This run uses the ASAP7 PDK with modified .lib files. The gates' delay, capacitance and power values were changed, so the results differ from those of the original ASAP7. The other PDK files (.lef, .gds, wire RC) are unchanged.

<file path="src/rtl/niosii_system_st_packet_arbiter.sv">
// Two-input packet-aware round-robin arbiter for an Avalon-ST byte stream.
// The grant is taken on SOP, held until the granted packet's EOP, and feeds a one-deep output register.
module niosii_system_st_packet_arbiter #(
  parameter int DATA_W = 8,
  parameter int CNT_W  = 16
) (
  input  logic              clk,
  input  logic              reset_n,
  input  logic              in0_valid,
  input  logic [DATA_W-1:0] in0_data,
  input  logic              in0_startofpacket,
  input  logic              in0_endofpacket,
  output logic              in0_ready,
  input  logic              in1_valid,
  input  logic [DATA_W-1:0] in1_data,
  input  logic              in1_startofpacket,
  input  logic              in1_endofpacket,
  output logic              in1_ready,
  output logic              out_valid,
  output logic [DATA_W-1:0] out_data,
  output logic              out_startofpacket,
  output logic              out_endofpacket,
  input  logic              out_ready,
  output logic [1:0]        grant,
  output logic [CNT_W-1:0]  pkt_cnt0,
  output logic [CNT_W-1:0]  pkt_cnt1,
  output logic [CNT_W-1:0]  drop_cnt
);

  typedef enum logic [1:0] {
    IDLE  = 2'd0,
    LOCK0 = 2'd1,
    LOCK1 = 2'd2
  } state_e;

  state_e              state_q;
  logic                prio_q;
  logic                out_valid_q;
  logic [DATA_W-1:0]   out_data_q;
  logic                out_sop_q;
  logic                out_eop_q;
  logic [CNT_W-1:0]    pkt_cnt0_q;
  logic [CNT_W-1:0]    pkt_cnt1_q;
  logic [CNT_W-1:0]    drop_cnt_q;

  logic                can_load;
  logic                acc0;
  logic                acc1;
  logic                req0;
  logic                req1;
  logic                drop0;
  logic                drop1;
  logic                load;
  logic [DATA_W-1:0]   load_data;
  logic                load_sop;
  logic                load_eop;
  logic [CNT_W:0]      drop_sum;

  function automatic logic [CNT_W-1:0] sat_inc(input logic [CNT_W-1:0] v);
    return (&v) ? v : v + {{(CNT_W-1){1'b0}}, 1'b1};
  endfunction

  assign can_load = !out_valid_q || out_ready;
  assign req0     = in0_valid && in0_startofpacket;
  assign req1     = in1_valid && in1_startofpacket;

  // Ready is forced low while reset is held so no handshake can be seen during reset.
  always_comb begin
    in0_ready = 1'b0;
    in1_ready = 1'b0;
    if (reset_n) begin
      case (state_q)
        IDLE: begin
          in0_ready = in0_valid && !in0_startofpacket;
          in1_ready = in1_valid && !in1_startofpacket;
        end
        LOCK0:   in0_ready = can_load;
        LOCK1:   in1_ready = can_load;
        default: ;
      endcase
    end
  end

  assign acc0      = in0_valid && in0_ready;
  assign acc1      = in1_valid && in1_ready;
  assign drop0     = acc0 && (state_q == IDLE);
  assign drop1     = acc1 && (state_q == IDLE);
  assign load      = ((state_q == LOCK0) && acc0) || ((state_q == LOCK1) && acc1);
  assign load_data = (state_q == LOCK1) ? in1_data : in0_data;
  assign load_sop  = (state_q == LOCK1) ? in1_startofpacket : in0_startofpacket;
  assign load_eop  = (state_q == LOCK1) ? in1_endofpacket : in0_endofpacket;
  assign drop_sum  = {1'b0, drop_cnt_q} + {{CNT_W{1'b0}}, drop0} + {{CNT_W{1'b0}}, drop1};

  always_ff @(posedge clk or negedge reset_n) begin
    if (!reset_n) begin
      state_q     <= IDLE;
      prio_q      <= 1'b0;
      out_valid_q <= 1'b0;
      out_data_q  <= '0;
      out_sop_q   <= 1'b0;
      out_eop_q   <= 1'b0;
      pkt_cnt0_q  <= '0;
      pkt_cnt1_q  <= '0;
      drop_cnt_q  <= '0;
    end else begin
      case (state_q)
        IDLE: begin
          if (req0 && (!req1 || !prio_q)) state_q <= LOCK0;
          else if (req1)                  state_q <= LOCK1;
        end
        LOCK0: begin
          if (acc0 && in0_endofpacket) begin
            state_q    <= IDLE;
            prio_q     <= 1'b1;
            pkt_cnt0_q <= sat_inc(pkt_cnt0_q);
          end
        end
        LOCK1: begin
          if (acc1 && in1_endofpacket) begin
            state_q    <= IDLE;
            prio_q     <= 1'b0;
            pkt_cnt1_q <= sat_inc(pkt_cnt1_q);
          end
        end
        default: state_q <= IDLE;
      endcase

      // A load wins over a drain, so back-to-back beats keep out_valid high.
      if (load) begin
        out_valid_q <= 1'b1;
        out_data_q  <= load_data;
        out_sop_q   <= load_sop;
        out_eop_q   <= load_eop;
      end else if (out_ready) begin
        out_valid_q <= 1'b0;
      end

      drop_cnt_q <= drop_sum[CNT_W] ? {CNT_W{1'b1}} : drop_sum[CNT_W-1:0];
    end
  end

  assign grant             = {state_q == LOCK1, state_q == LOCK0};
  assign out_valid         = out_valid_q;
  assign out_data          = out_data_q;
  assign out_startofpacket = out_sop_q;
  assign out_endofpacket   = out_eop_q;
  assign pkt_cnt0          = pkt_cnt0_q;
  assign pkt_cnt1          = pkt_cnt1_q;
  assign drop_cnt          = drop_cnt_q;

endmodule
</file>
<file path="config.mk">
export PLATFORM = asap7
export DESIGN_NAME = niosii_system_st_packet_arbiter
export DESIGN_NICKNAME = d
export VERILOG_FILES = /design/src/rtl/niosii_system_st_packet_arbiter.sv
export SDC_FILE = /design/constraint.sdc
export NUM_CORES = 1
export LEC_CHECK = 0
export BC_NLDM_LIB_FILES = /design/modified/asap7sc7p5t_AO_RVT_FF_nldm_211120.lib /design/modified/asap7sc7p5t_INVBUF_RVT_FF_nldm_220122.lib /design/modified/asap7sc7p5t_OA_RVT_FF_nldm_211120.lib /design/modified/asap7sc7p5t_SIMPLE_RVT_FF_nldm_211120.lib /design/modified/asap7sc7p5t_SEQ_RVT_FF_nldm_220123.lib
export BUFFER_PORTS_ARGS = -buffer_cell BUFx2_ASAP7_75t_R
export CAP_MARGIN = 20
export CORE_MARGIN = 2
export CORE_UTILIZATION = 59
export CORNER = BC
export DETAILED_ROUTE_END_ITERATION = 16
export PLACE_DENSITY_LB_ADDON = 0.2
export SLEW_MARGIN = 20
export SYNTH_ARGS = -nofsm -noshare
export SYNTH_HDL_FRONTEND = slang
export SYNTH_SLANG_ARGS = --single-unit
</file>
<file path="constraint.sdc">
# times in ps, capacitances in fF
create_clock -name clk -period 630 [get_ports clk]
set_input_delay 126 -clock clk [delete_from_list [all_inputs] [get_ports clk]]
set_output_delay 126 -clock clk [all_outputs]
set_load 1 [all_outputs]
</file>
<file path="asap7_excerpts/config.mk">
# Some lines of asap7/config.mk
# A value set with ?= is a default, which the design's own settings replace.
export DONT_USE_CELLS          = *x1p*_ASAP7* *xp*_ASAP7*
export DONT_USE_CELLS          += SDF* ICG*
export IO_PLACER_H             ?= M4
export IO_PLACER_V             ?= M5
export MIN_ROUTING_LAYER       ?= M2
export MIN_CLK_ROUTING_LAYER   ?= M4
export MAX_ROUTING_LAYER       ?= M7
</file>
<file path="asap7_excerpts/tech.lef">
# Some lines of asap7/lef/asap7_tech_1x_201209.lef
LAYER M2
  TYPE ROUTING ;
  DIRECTION HORIZONTAL ;
  WIDTH 0.018 ;
  PITCH 0.045 0.036 ;
END M2
LAYER M3
  TYPE ROUTING ;
  DIRECTION VERTICAL ;
  PITCH 0.036 ;
  WIDTH 0.018 ;
END M3
LAYER M4
  TYPE ROUTING ;
  DIRECTION HORIZONTAL ;
  PITCH 0.048 ;
  WIDTH 0.024 ;
END M4
LAYER M5
  TYPE ROUTING ;
  DIRECTION VERTICAL ;
  PITCH 0.048 ;
  WIDTH 0.024 ;
END M5
LAYER M6
  TYPE ROUTING ;
  DIRECTION HORIZONTAL ;
  PITCH 0.064 ;
  WIDTH 0.032 ;
END M6
LAYER M7
  TYPE ROUTING ;
  DIRECTION VERTICAL ;
  PITCH 0.064 ;
  WIDTH 0.032 ;
  TYPE ROUTING ;
  DIRECTION VERTICAL ;
END M7
# Some lines of asap7/lef/asap7sc7p5t_28_R_1x_220121a.lef
SITE asap7sc7p5t
  CLASS CORE ;
  SIZE 0.054 BY 0.270 ;
END asap7sc7p5t
</file>
<file path="asap7_excerpts/setRC.tcl">
# Some lines of asap7/setRC.tcl
# kohm/um and fF/um, for estimates until the routed wires are extracted.
set_layer_rc -layer M2 -resistance 4.62311E-02 -capacitance 1.84542E-01
set_layer_rc -layer M3 -resistance 3.63251E-02 -capacitance 1.53955E-01
set_layer_rc -layer M4 -resistance 2.03083E-02 -capacitance 1.89434E-01
set_layer_rc -layer M5 -resistance 1.93005E-02 -capacitance 1.71593E-01
set_layer_rc -layer M6 -resistance 1.18619E-02 -capacitance 1.76146E-01
set_layer_rc -layer M7 -resistance 1.25311E-02 -capacitance 1.47030E-01
set_wire_rc -signal -resistance 3.23151E-02 -capacitance 1.73323E-01
set_wire_rc -clock -resistance 5.13971E-02 -capacitance 1.44549E-01
</file>
<file path="asap7_excerpts/modified/cells.lib">
/* Modified .lib (not the original ASAP7 values) */
/* An excerpt, not the whole library; the values are the modified ones that the flow read. It holds,
   for a selection of cell families, the type with the most total area after synthesis. Some cells
   of the worst setup path after layout are included. Some of that path's arcs have their delay
   table, with only the index points near the path's slews and loads. Further tables are examples,
   with their first few index points only. Units and nominal conditions, the same in each file, are
   given once. Other cells, attributes and tables are omitted. */
/* /design/modified/asap7sc7p5t_AO_RVT_FF_nldm_211120.lib (modified) */
library (asap7sc7p5t_AO_RVT_FF_nldm_211120) {
  delay_model : table_lookup;
  capacitive_load_unit (1,ff);
  leakage_power_unit : "1pW";
  time_unit : "1ps";
  voltage_unit : "1V";
  input_threshold_pct_fall : 50;
  input_threshold_pct_rise : 50;
  nom_voltage : 0.77;
  output_threshold_pct_fall : 50;
  output_threshold_pct_rise : 50;
  slew_lower_threshold_pct_fall : 10;
  slew_lower_threshold_pct_rise : 10;
  slew_upper_threshold_pct_fall : 90;
  slew_upper_threshold_pct_rise : 90;
  lu_table_template (delay_template_7x7_x1) {
    variable_1 : input_net_transition;
    variable_2 : total_output_net_capacitance;
  }
  cell (AO21x1_ASAP7_75t_R) {
    area : 0.08748;
    leakage_power () {
      value : 31.1657;
    }
    pin (Y) {
      direction : output;
      function : "(A1 * A2) + (B)";
      max_capacitance : 46.08;
      timing () {
        related_pin : "A1";
        timing_sense : positive_unate;
        timing_type : combinational;
        cell_rise (delay_template_7x7_x1) {
          index_1 ("5, 10");
          index_2 ("0.72, 1.44, 2.88");
          values ( \
            "12.7977, 15.1586, 19.3874", \
            "13.709, 16.0737, 20.2968" \
          );
        }
      }
    }
    pin (A1) {
      direction : input;
      capacitance : 0.409205;
      rise_capacitance : 0.409205;
      fall_capacitance : 0.403654;
    }
    pin (A2) {
      direction : input;
      capacitance : 0.418554;
      rise_capacitance : 0.418554;
      fall_capacitance : 0.418441;
    }
    pin (B) {
      direction : input;
      capacitance : 0.418746;
      rise_capacitance : 0.4137;
      fall_capacitance : 0.418746;
    }
  }
}
/* /design/modified/asap7sc7p5t_INVBUF_RVT_FF_nldm_220122.lib (modified) */
library (asap7sc7p5t_INVBUF_RVT_FF_nldm_211120) {
  lu_table_template (delay_template_7x7_x1) {
    variable_1 : input_net_transition;
    variable_2 : total_output_net_capacitance;
  }
  power_lut_template (power_template_7x7_x1) {
    variable_1 : input_transition_time;
    variable_2 : total_output_net_capacitance;
  }
  cell (BUFx2_ASAP7_75t_R) {
    area : 0.0729;
    leakage_power () {
      value : 36.531;
    }
    pin (Y) {
      direction : output;
      function : "A";
      max_capacitance : 92.16;
      timing () {
        related_pin : "A";
        timing_sense : positive_unate;
        timing_type : combinational;
        cell_rise (delay_template_7x7_x1) {
          index_1 ("5, 10, 20, 40");
          index_2 ("1.44, 2.88, 5.76, 11.52, 23.04, 46.08");
          values ( \
            "15.1429, 17.872, 22.7113, 31.8681, 49.8689, 85.7321", \
            "16.9625, 19.6846, 24.5269, 33.682, 51.6779, 87.5365", \
            "20.1871, 22.8922, 27.7222, 36.8761, 54.8846, 90.7388", \
            "24.5649, 27.3571, 32.203, 41.4442, 59.4607, 95.3092" \
          );
        }
      }
    }
    pin (A) {
      direction : input;
      capacitance : 0.450093;
      rise_capacitance : 0.450093;
      fall_capacitance : 0.449831;
    }
  }
  cell (BUFx3_ASAP7_75t_R) {
    area : 0.08748;
    pin (Y) {
      direction : output;
      function : "A";
      max_capacitance : 92.16;
      timing () {
        related_pin : "A";
        timing_sense : positive_unate;
        timing_type : combinational;
        cell_rise (delay_template_7x7_x1) {
          index_1 ("80, 160");
          index_2 ("11.52, 23.04, 46.08, 92.16");
          values ( \
            "40.4099, 52.5678, 76.6644, 124.849", \
            "47.6964, 59.7722, 83.9703, 132.022" \
          );
        }
      }
    }
    pin (A) {
      direction : input;
      capacitance : 0.54094;
      rise_capacitance : 0.540825;
      fall_capacitance : 0.54094;
    }
  }
  cell (INVx1_ASAP7_75t_R) {
    area : 0.04374;
    leakage_power () {
      value : 13.6988;
    }
    pin (Y) {
      direction : output;
      function : "!A";
      max_capacitance : 46.08;
      timing () {
        related_pin : "A";
        timing_sense : negative_unate;
        timing_type : combinational;
        cell_rise (delay_template_7x7_x1) {
          index_1 ("5, 10");
          index_2 ("0.72, 1.44");
          values ( \
            "6.58952, 9.09509", \
            "8.46473, 11.2287" \
          );
        }
      }
      internal_power () {
        related_pin : "A";
        rise_power (power_template_7x7_x1) {
          index_1 ("5, 10");
          index_2 ("0.72, 1.44");
          values ( \
            "0.0905461, 0.0932541", \
            "0.0871804, 0.0888102" \
          );
        }
      }
    }
    pin (A) {
      direction : input;
      capacitance : 0.485438;
      rise_capacitance : 0.485411;
      fall_capacitance : 0.485438;
    }
  }
}
/* /design/modified/asap7sc7p5t_OA_RVT_FF_nldm_211120.lib (modified) */
library (asap7sc7p5t_OA_RVT_FF_nldm_211120) {
  lu_table_template (delay_template_7x7_x1) {
    variable_1 : input_net_transition;
    variable_2 : total_output_net_capacitance;
  }
  cell (OAI21x1_ASAP7_75t_R) {
    area : 0.11664;
    leakage_power () {
      value : 73.2597;
    }
    pin (Y) {
      direction : output;
      function : "(!A1 * !A2) + (!B)";
      max_capacitance : 46.08;
      timing () {
        related_pin : "A1";
        timing_sense : negative_unate;
        timing_type : combinational;
        cell_rise (delay_template_7x7_x1) {
          index_1 ("5, 10");
          index_2 ("0.72, 1.44, 2.88");
          values ( \
            "5.71808, 7.15503, 9.93525", \
            "6.84714, 8.26155, 11.0503" \
          );
        }
      }
    }
    pin (A1) {
      direction : input;
      capacitance : 1.0905;
      rise_capacitance : 1.0905;
      fall_capacitance : 1.07793;
    }
    pin (A2) {
      direction : input;
      capacitance : 0.94945;
      rise_capacitance : 0.948297;
      fall_capacitance : 0.94945;
    }
    pin (B) {
      direction : input;
      capacitance : 1.21342;
      rise_capacitance : 1.21288;
      fall_capacitance : 1.21342;
    }
  }
}
/* /design/modified/asap7sc7p5t_SIMPLE_RVT_FF_nldm_211120.lib (modified) */
library (asap7sc7p5t_SIMPLE_RVT_FF_nldm_250407) {
  lu_table_template (delay_template_7x7) {
    variable_1 : input_net_transition;
    variable_2 : total_output_net_capacitance;
  }
  power_lut_template (power_template_7x7) {
    variable_1 : input_transition_time;
    variable_2 : total_output_net_capacitance;
  }
  cell (AND3x1_ASAP7_75t_R) {
    area : 0.08748;
    cell_leakage_power : 41.2687;
    leakage_power () {
      value : 41.2687;
    }
    pin (Y) {
      direction : output;
      function : "(A * B * C)";
      max_capacitance : 46.08;
      timing () {
        related_pin : "A";
        timing_sense : positive_unate;
        timing_type : combinational;
        cell_rise (delay_template_7x7) {
          index_1 ("80, 160");
          index_2 ("0.72, 1.44");
          values ( \
            "28.9371, 31.6752", \
            "35.9088, 38.816" \
          );
        }
      }
    }
    pin (A) {
      direction : input;
      capacitance : 0.457325;
      rise_capacitance : 0.456695;
      fall_capacitance : 0.457325;
    }
    pin (B) {
      direction : input;
      capacitance : 0.428713;
      rise_capacitance : 0.428713;
      fall_capacitance : 0.420893;
    }
    pin (C) {
      direction : input;
      capacitance : 0.451792;
      rise_capacitance : 0.451792;
      fall_capacitance : 0.443435;
    }
  }
  cell (FAx1_ASAP7_75t_R) {
    area : 0.20412;
    cell_leakage_power : 82.8951;
    leakage_power () {
      value : 82.8951;
    }
    pin (CON) {
      direction : output;
      function : "(!A * !B) + (!A * !CI) + (!B * !CI)";
      max_capacitance : 46.08;
      timing () {
        related_pin : "A";
        timing_sense : negative_unate;
        timing_type : combinational;
        cell_rise (delay_template_7x7) {
          index_1 ("5, 10");
          index_2 ("0.72, 1.44, 2.88");
          values ( \
            "16.153, 20.4999, 29.0981", \
            "17.7105, 22.072, 30.6957" \
          );
        }
      }
    }
    pin (SN) {
      direction : output;
      function : "(A * B * !CI) + (A * !B * CI) + (!A * B * CI) + (!A * !B * !CI)";
      max_capacitance : 46.08;
    }
    pin (A) {
      direction : input;
      capacitance : 2.02285;
      rise_capacitance : 2.02285;
      fall_capacitance : 2.02099;
    }
    pin (B) {
      direction : input;
      capacitance : 2.21956;
      rise_capacitance : 2.21632;
      fall_capacitance : 2.21956;
    }
    pin (CI) {
      direction : input;
      capacitance : 1.63478;
      rise_capacitance : 1.63255;
      fall_capacitance : 1.63478;
    }
  }
  cell (NAND2x1_ASAP7_75t_R) {
    area : 0.08748;
    cell_leakage_power : 33.5905;
    leakage_power () {
      value : 33.5905;
    }
    pin (Y) {
      direction : output;
      function : "(!A) + (!B)";
      max_capacitance : 46.08;
      timing () {
        related_pin : "A";
        timing_sense : negative_unate;
        timing_type : combinational;
        cell_rise (delay_template_7x7) {
          index_1 ("5, 10");
          index_2 ("0.72, 1.44, 2.88");
          values ( \
            "6.35905, 8.0009, 11.1924", \
            "7.70306, 9.35472, 12.568" \
          );
        }
      }
    }
    pin (A) {
      direction : input;
      capacitance : 0.906343;
      rise_capacitance : 0.906343;
      fall_capacitance : 0.87806;
    }
    pin (B) {
      direction : input;
      capacitance : 0.907662;
      rise_capacitance : 0.90631;
      fall_capacitance : 0.907662;
    }
  }
  cell (NOR2x1_ASAP7_75t_R) {
    area : 0.08748;
    cell_leakage_power : 19.2666;
    leakage_power () {
      value : 19.2666;
    }
    pin (Y) {
      direction : output;
      function : "(!A * !B)";
      max_capacitance : 46.08;
      timing () {
        related_pin : "A";
        timing_sense : negative_unate;
        timing_type : combinational;
        cell_rise (delay_template_7x7) {
          index_1 ("5, 10, 20");
          index_2 ("0.72, 1.44");
          values ( \
            "5.56019, 7.10824", \
            "6.55892, 8.15638", \
            "7.8456, 9.75021" \
          );
        }
      }
    }
    pin (A) {
      direction : input;
      capacitance : 0.958707;
      rise_capacitance : 0.92642;
      fall_capacitance : 0.958707;
    }
    pin (B) {
      direction : input;
      capacitance : 0.971687;
      rise_capacitance : 0.971687;
      fall_capacitance : 0.969962;
    }
  }
  cell (OR3x1_ASAP7_75t_R) {
    area : 0.08748;
    cell_leakage_power : 53.877;
    leakage_power () {
      value : 53.877;
    }
    pin (Y) {
      direction : output;
      function : "(A) + (B) + (C)";
      max_capacitance : 46.08;
      timing () {
        related_pin : "A";
        timing_sense : positive_unate;
        timing_type : combinational;
        cell_rise (delay_template_7x7) {
          index_1 ("5, 10, 20");
          index_2 ("0.72, 1.44");
          values ( \
            "8.4877, 10.2562", \
            "9.68337, 11.4541", \
            "11.3166, 13.1128" \
          );
        }
      }
    }
    pin (A) {
      direction : input;
      capacitance : 0.503345;
      rise_capacitance : 0.503345;
      fall_capacitance : 0.5024;
    }
    pin (B) {
      direction : input;
      capacitance : 0.472154;
      rise_capacitance : 0.463124;
      fall_capacitance : 0.472154;
    }
    pin (C) {
      direction : input;
      capacitance : 0.497626;
      rise_capacitance : 0.487536;
      fall_capacitance : 0.497626;
    }
  }
  cell (TIEHIx1_ASAP7_75t_R) {
    area : 0.04374;
    cell_leakage_power : 0.389181;
    leakage_power () {
      value : 0.389181;
    }
    pin (H) {
      direction : output;
      function : "1";
    }
  }
  cell (XNOR2x2_ASAP7_75t_R) {
    area : 0.16038;
    cell_leakage_power : 75.6389;
    leakage_power () {
      value : 75.6389;
    }
    pin (Y) {
      direction : output;
      function : "(A * B) + (!A * !B)";
      max_capacitance : 92.16;
      timing () {
        related_pin : "A";
        timing_sense : non_unate;
        timing_type : combinational;
        cell_rise (delay_template_7x7) {
          index_1 ("5, 10, 20");
          index_2 ("1.44, 2.88");
          values ( \
            "26.5412, 29.4435", \
            "28.0201, 30.9293", \
            "30.6085, 33.514" \
          );
        }
      }
      internal_power () {
        related_pin : "B";
        rise_power (power_template_7x7) {
          index_1 ("5, 10, 20");
          index_2 ("1.44, 2.88, 5.76");
          values ( \
            "0.717506, 0.728829, 0.738438", \
            "0.710651, 0.721297, 0.731494", \
            "0.706496, 0.717354, 0.727647" \
          );
        }
      }
    }
    pin (A) {
      direction : input;
      capacitance : 0.800858;
      rise_capacitance : 0.796114;
      fall_capacitance : 0.800858;
    }
    pin (B) {
      direction : input;
      capacitance : 0.750612;
      rise_capacitance : 0.750612;
      fall_capacitance : 0.679481;
    }
  }
}
/* /design/modified/asap7sc7p5t_SEQ_RVT_FF_nldm_220123.lib (modified) */
library (asap7sc7p5t_SEQ_RVT_FF_nldm_220123) {
  lu_table_template (delay_template_7x7) {
    variable_1 : input_net_transition;
    variable_2 : total_output_net_capacitance;
  }
  power_lut_template (passive_power_template_7x1) {
    variable_1 : input_transition_time;
  }
  cell (DFFASRHQNx1_ASAP7_75t_R) {
    area : 0.37908;
    leakage_power () {
      value : 143.003;
    }
    pin (QN) {
      direction : output;
      function : "IQN";
      max_capacitance : 46.08;
      timing () {
        related_pin : "CLK";
        timing_sense : non_unate;
        timing_type : rising_edge;
        cell_rise (delay_template_7x7) {
          index_1 ("5, 10");
          index_2 ("0.72, 1.44");
          values ( \
            "36.9439, 40.4758", \
            "38.459, 42.001" \
          );
        }
      }
    }
    pin (CLK) {
      direction : input;
      capacitance : 0.49812;
      rise_capacitance : 0.49812;
      fall_capacitance : 0.497928;
      internal_power () {
        when : "(!D * !RESETN * !SETN * !QN)";
        rise_power (passive_power_template_7x1) {
          index_1 ("5, 10");
          values ( \
            "0.270945, 0.267025" \
          );
        }
      }
    }
    pin (D) {
      direction : input;
      capacitance : 0.617195;
      rise_capacitance : 0.617195;
      fall_capacitance : 0.614306;
    }
    pin (RESETN) {
      direction : input;
      capacitance : 0.79488;
      rise_capacitance : 0.79488;
      fall_capacitance : 0.7923;
    }
    pin (SETN) {
      direction : input;
      capacitance : 1.15282;
      rise_capacitance : 1.15049;
      fall_capacitance : 1.15282;
    }
    ff (IQN,IQNN) {
      clear : "!SETN";
      clocked_on : "CLK";
      next_state : "!D";
      preset : "!RESETN";
    }
  }
}
</file>
Results with the modified .lib:
The excerpt's cells in the synthesized netlist
cells by type
  cell              number  total area (um^2)
  DFFASRHQNx1       62      23.503
  XNOR2x2           26      4.170
  INVx1             67      2.931
  NAND2x1           25      2.187
  AO21x1            23      2.012
  OR3x1             22      1.925
  AND3x1            17      1.487
  OAI21x1           11      1.283
  BUFx2             16      1.166
  NOR2x1            6       0.525
  FAx1              1       0.204
  BUFx3             1       0.087
  TIEHIx1           1       0.044
  other types (17)  71      8.150
  all cells         349     49.674

Slew, load and delay along the final worst setup path
With extracted wires. A load is pins plus wire; the timer also models wire resistance, so a delay can differ from the table's value at that load.

launch
  kind = input-to-output
  arrival at the input port = 126.0 ps

arc by arc
  cell    timing arc  transitions   wire delay to the input (ps)  input transition (ps)  load capacitance (fF)  cell delay (ps)
  BUFx2   A -> Y      rise -> rise  0.2                           0.5                    23.88                  45.5
  BUFx3   A -> Y      rise -> rise  7.1                           96.8                   38.92                  59.6
  AND3x1  A -> Y      rise -> rise  7.5                           110.1                  0.55                   30.9
  BUFx2   A -> Y      rise -> rise  0.0                           10.2                   1.26                   16.7

end of the path
  arrival time = 293.5 ps
  data required time = 504.0 ps
  setup slack = 210.5 ps

Results with the modified .lib:
==> impl_metrics.ini <==
[cells_and_area]
final_cell_count_no_fill = 554
final_cell_mix = BUFx2 (96), INVx1 (67), DFFASRHQNx1 (62), TIEHIx1 (62), XNOR2x2 (26)
drive_gt1_share_pct = 33.6
layout_commonest_cell = BUFx2
stdcell_area_um2 = 60.0
antenna_cells = 0
syn_to_final_growth_pct = 20.9
nNetsFinal = 511

[clocking]
post-cts-setup-buffers = 0
htree_levels = 3
insertion_delay_ps = 51
cts_buffer_depth = 2
path_clk_slew_ps = 24
cts-resized-gates = 0
root_buffer = BUFx2
clock-sinks = 62
cts-buffers-inserted = 9
hold_buffers = 0
cts_tree = built

[setup_path]
end_kind = output port
worstPathRequired_ps = 504
reg2regPathDepth = 10
arrival_ps = 294
cp-start-kind = primary input
crit_type = primary input to output port
worst-path-max-fanout = 43

[yosys]
synth.top_cell.area_share_pct = 47.3
ys.flop_type = DFFASRHQNx1
synth_top_cell_by_area = DFFASRHQNx1
yosysUniqueCellTypes = 30
syn_inst = 349
synth-simple-area-share_pct = 23.5
synthXorXnorAreaFrac_pct = 8.72
synth_compound_area_share_pct = 9.54
async_flop_share_pct = 100
synth_comb_area_leader = simple AND/OR/NAND/NOR gates
synth_warnings = 1
yosysSeqAreaShare_pct = 47.3
synth_area_um2 = 49.7
avgSynthCellArea_um2 = 0.142
synth_area_leaders = DFFASRHQNx1 (47%), XNOR2x2 (8.4%), INVx1 (5.9%)
synthAdderAreaFrac_pct = 0.411
synth-seq-cells = 62

[timing]
period_share_pct = 66.6
worst_pin_slew_ps = 127
worst_slew_margin_rel_pct = 60.3
grt_setup_unrepaired = no
drv_slew = 0
fmax_mhz = 2380
fin_crit_ps = 420
setup_viol = 0
tns_ps = 0
hold_viol = 0
finalClockSkew_ps = 4.72

[route]
vias_per_cell = 6.21
via_count = 3442
drc_errors = 0
wl_um = 967
first_pass_iters = 3
ant_nets = 0
drt-initial-drc-count = 106
wl_per_cell_um = 1.75

[place]
placed_cell_area_um2 = 58.4
dp_hpwl_um = 765
port_buffers = 87
place.gp.congestion = 0.547
placedCellCount = 540

[die]
top_level_ports = 88
dieArea_um2 = 174
row_count = 33
die_h_um = 13.2
initial_core_util_pct = 61.5
die_w_um = 13.2
core_um2 = 80.8

[global_route]
grt_pass1_wl_um = 1590
grt_util_all_layers_pct = 6.89
gr-total-overflow = 0
first_global_vias = 3317
grt_max_degree = 44

[min_path]
whs_path_depth = 1
hp-class = register to register

[outcome]
status = finished clean

[power_and_ir_drop]
ir_drop_mv = 2.02
power.density_nw_per_um2 = 7000
power_leakage_nw = 19.0

[job]
cap_viol_max_count = 0
worst max-delay path, stage by stage:
cell and delay (ps):
BUFx2 45, BUFx3 60, AND3x1 31, BUFx2 17
final cells by class:
| type | count | area (um^2) |
|---|---|---|
| Clock inverter | 2 | 0.175 |
| Tap cell | 66 | 1.92 |
| Inverter | 67 | 2.93 |
| Timing Repair Buffer | 88 | 6.43 |
| Sequential cell | 62 | 23.5 |
| Multi-Input combinational cell | 195 | 20.9 |
| Fill cell | 443 | 20.8 |
| Tie cell | 62 | 2.71 |
| Clock buffer | 12 | 1.44 |
stage by stage:
step	utilization, %	hold WS (ps)	total power (W)	setup slack, ps
finish	74.3	35.1	0.000420	210
global route	74.3	36.7	0.000443	198
CTS	74.3	35.3	0.000424	206
detailed placement	72.3	35.1	0.000344	206
global placement	72.3	34.7	0.000341	209
floorplan	-	33.6	0.000308	217
path summary, 6_finish.rpt:
check	start	endpoint	slack, ps
hold / removal	prio_q	prio_q	35
min in group asynchronous	reset_n	out_valid	88
hold reg to reg	prio_q	prio_q	35
setup reg to reg	state_q[0]	drop_cnt[1]	274
setup / recovery	reset_n	in1_ready	210
max in group asynchronous	reset_n	pkt_cnt1[15]	438
flip-flops by register name, indices dropped and copies added, names as in the netlist:
name               cells
drop_cnt              16
pkt_cnt0              16
pkt_cnt1              16
out_data               8
state_q                2
out_endofpacket        1
out_startofpacket      1
out_valid              1
prio_q                 1
cell families after synthesis:
| group | count (synthesis) |
|---|---|
| compound gates | 47 |
| flops | 62 |
| buf+inv | 91 |
| other cells | 1 |
| xor+xnor | 27 |
| fa+ha+maj | 1 |
| simple gates | 120 |
synth_stat cells, types with 6 or more instances:
master,number
OR4x1,15
AND2x2,7
XNOR2x2,26
DFFASRHQNx1,62
NOR2x1,6
BUFx6f,7
OR3x1,22
OAI21x1,11
BUFx2,16
OA21x2,9
AND3x1,17
AO21x1,23
INVx1,67
NAND2x1,25
where the power goes:
group / switching, W / internal (W)
clock network: 0.0000514 / 0.0000303
logic: 0.0000802 / 0.0000722
registers: 0.0000384 / 0.000148
per-layer routing:
metal | global-route usage [%] | vias to the layer above | wire, um | share of wire [%]
M7 | 0 | - | 0 | 0
M6 | 0 | 0 | 0 | 0
M5 | 2.88 | 0 | 47 | 4.9
M4 | 3.19 | 57 | 116 | 12
M3 | 13.0 | 232 | 452 | 47
M2 | 14.8 | 1832 | 351 | 36
M1 | - | 1321 | - | -
(Power assumes the default switching activity.)
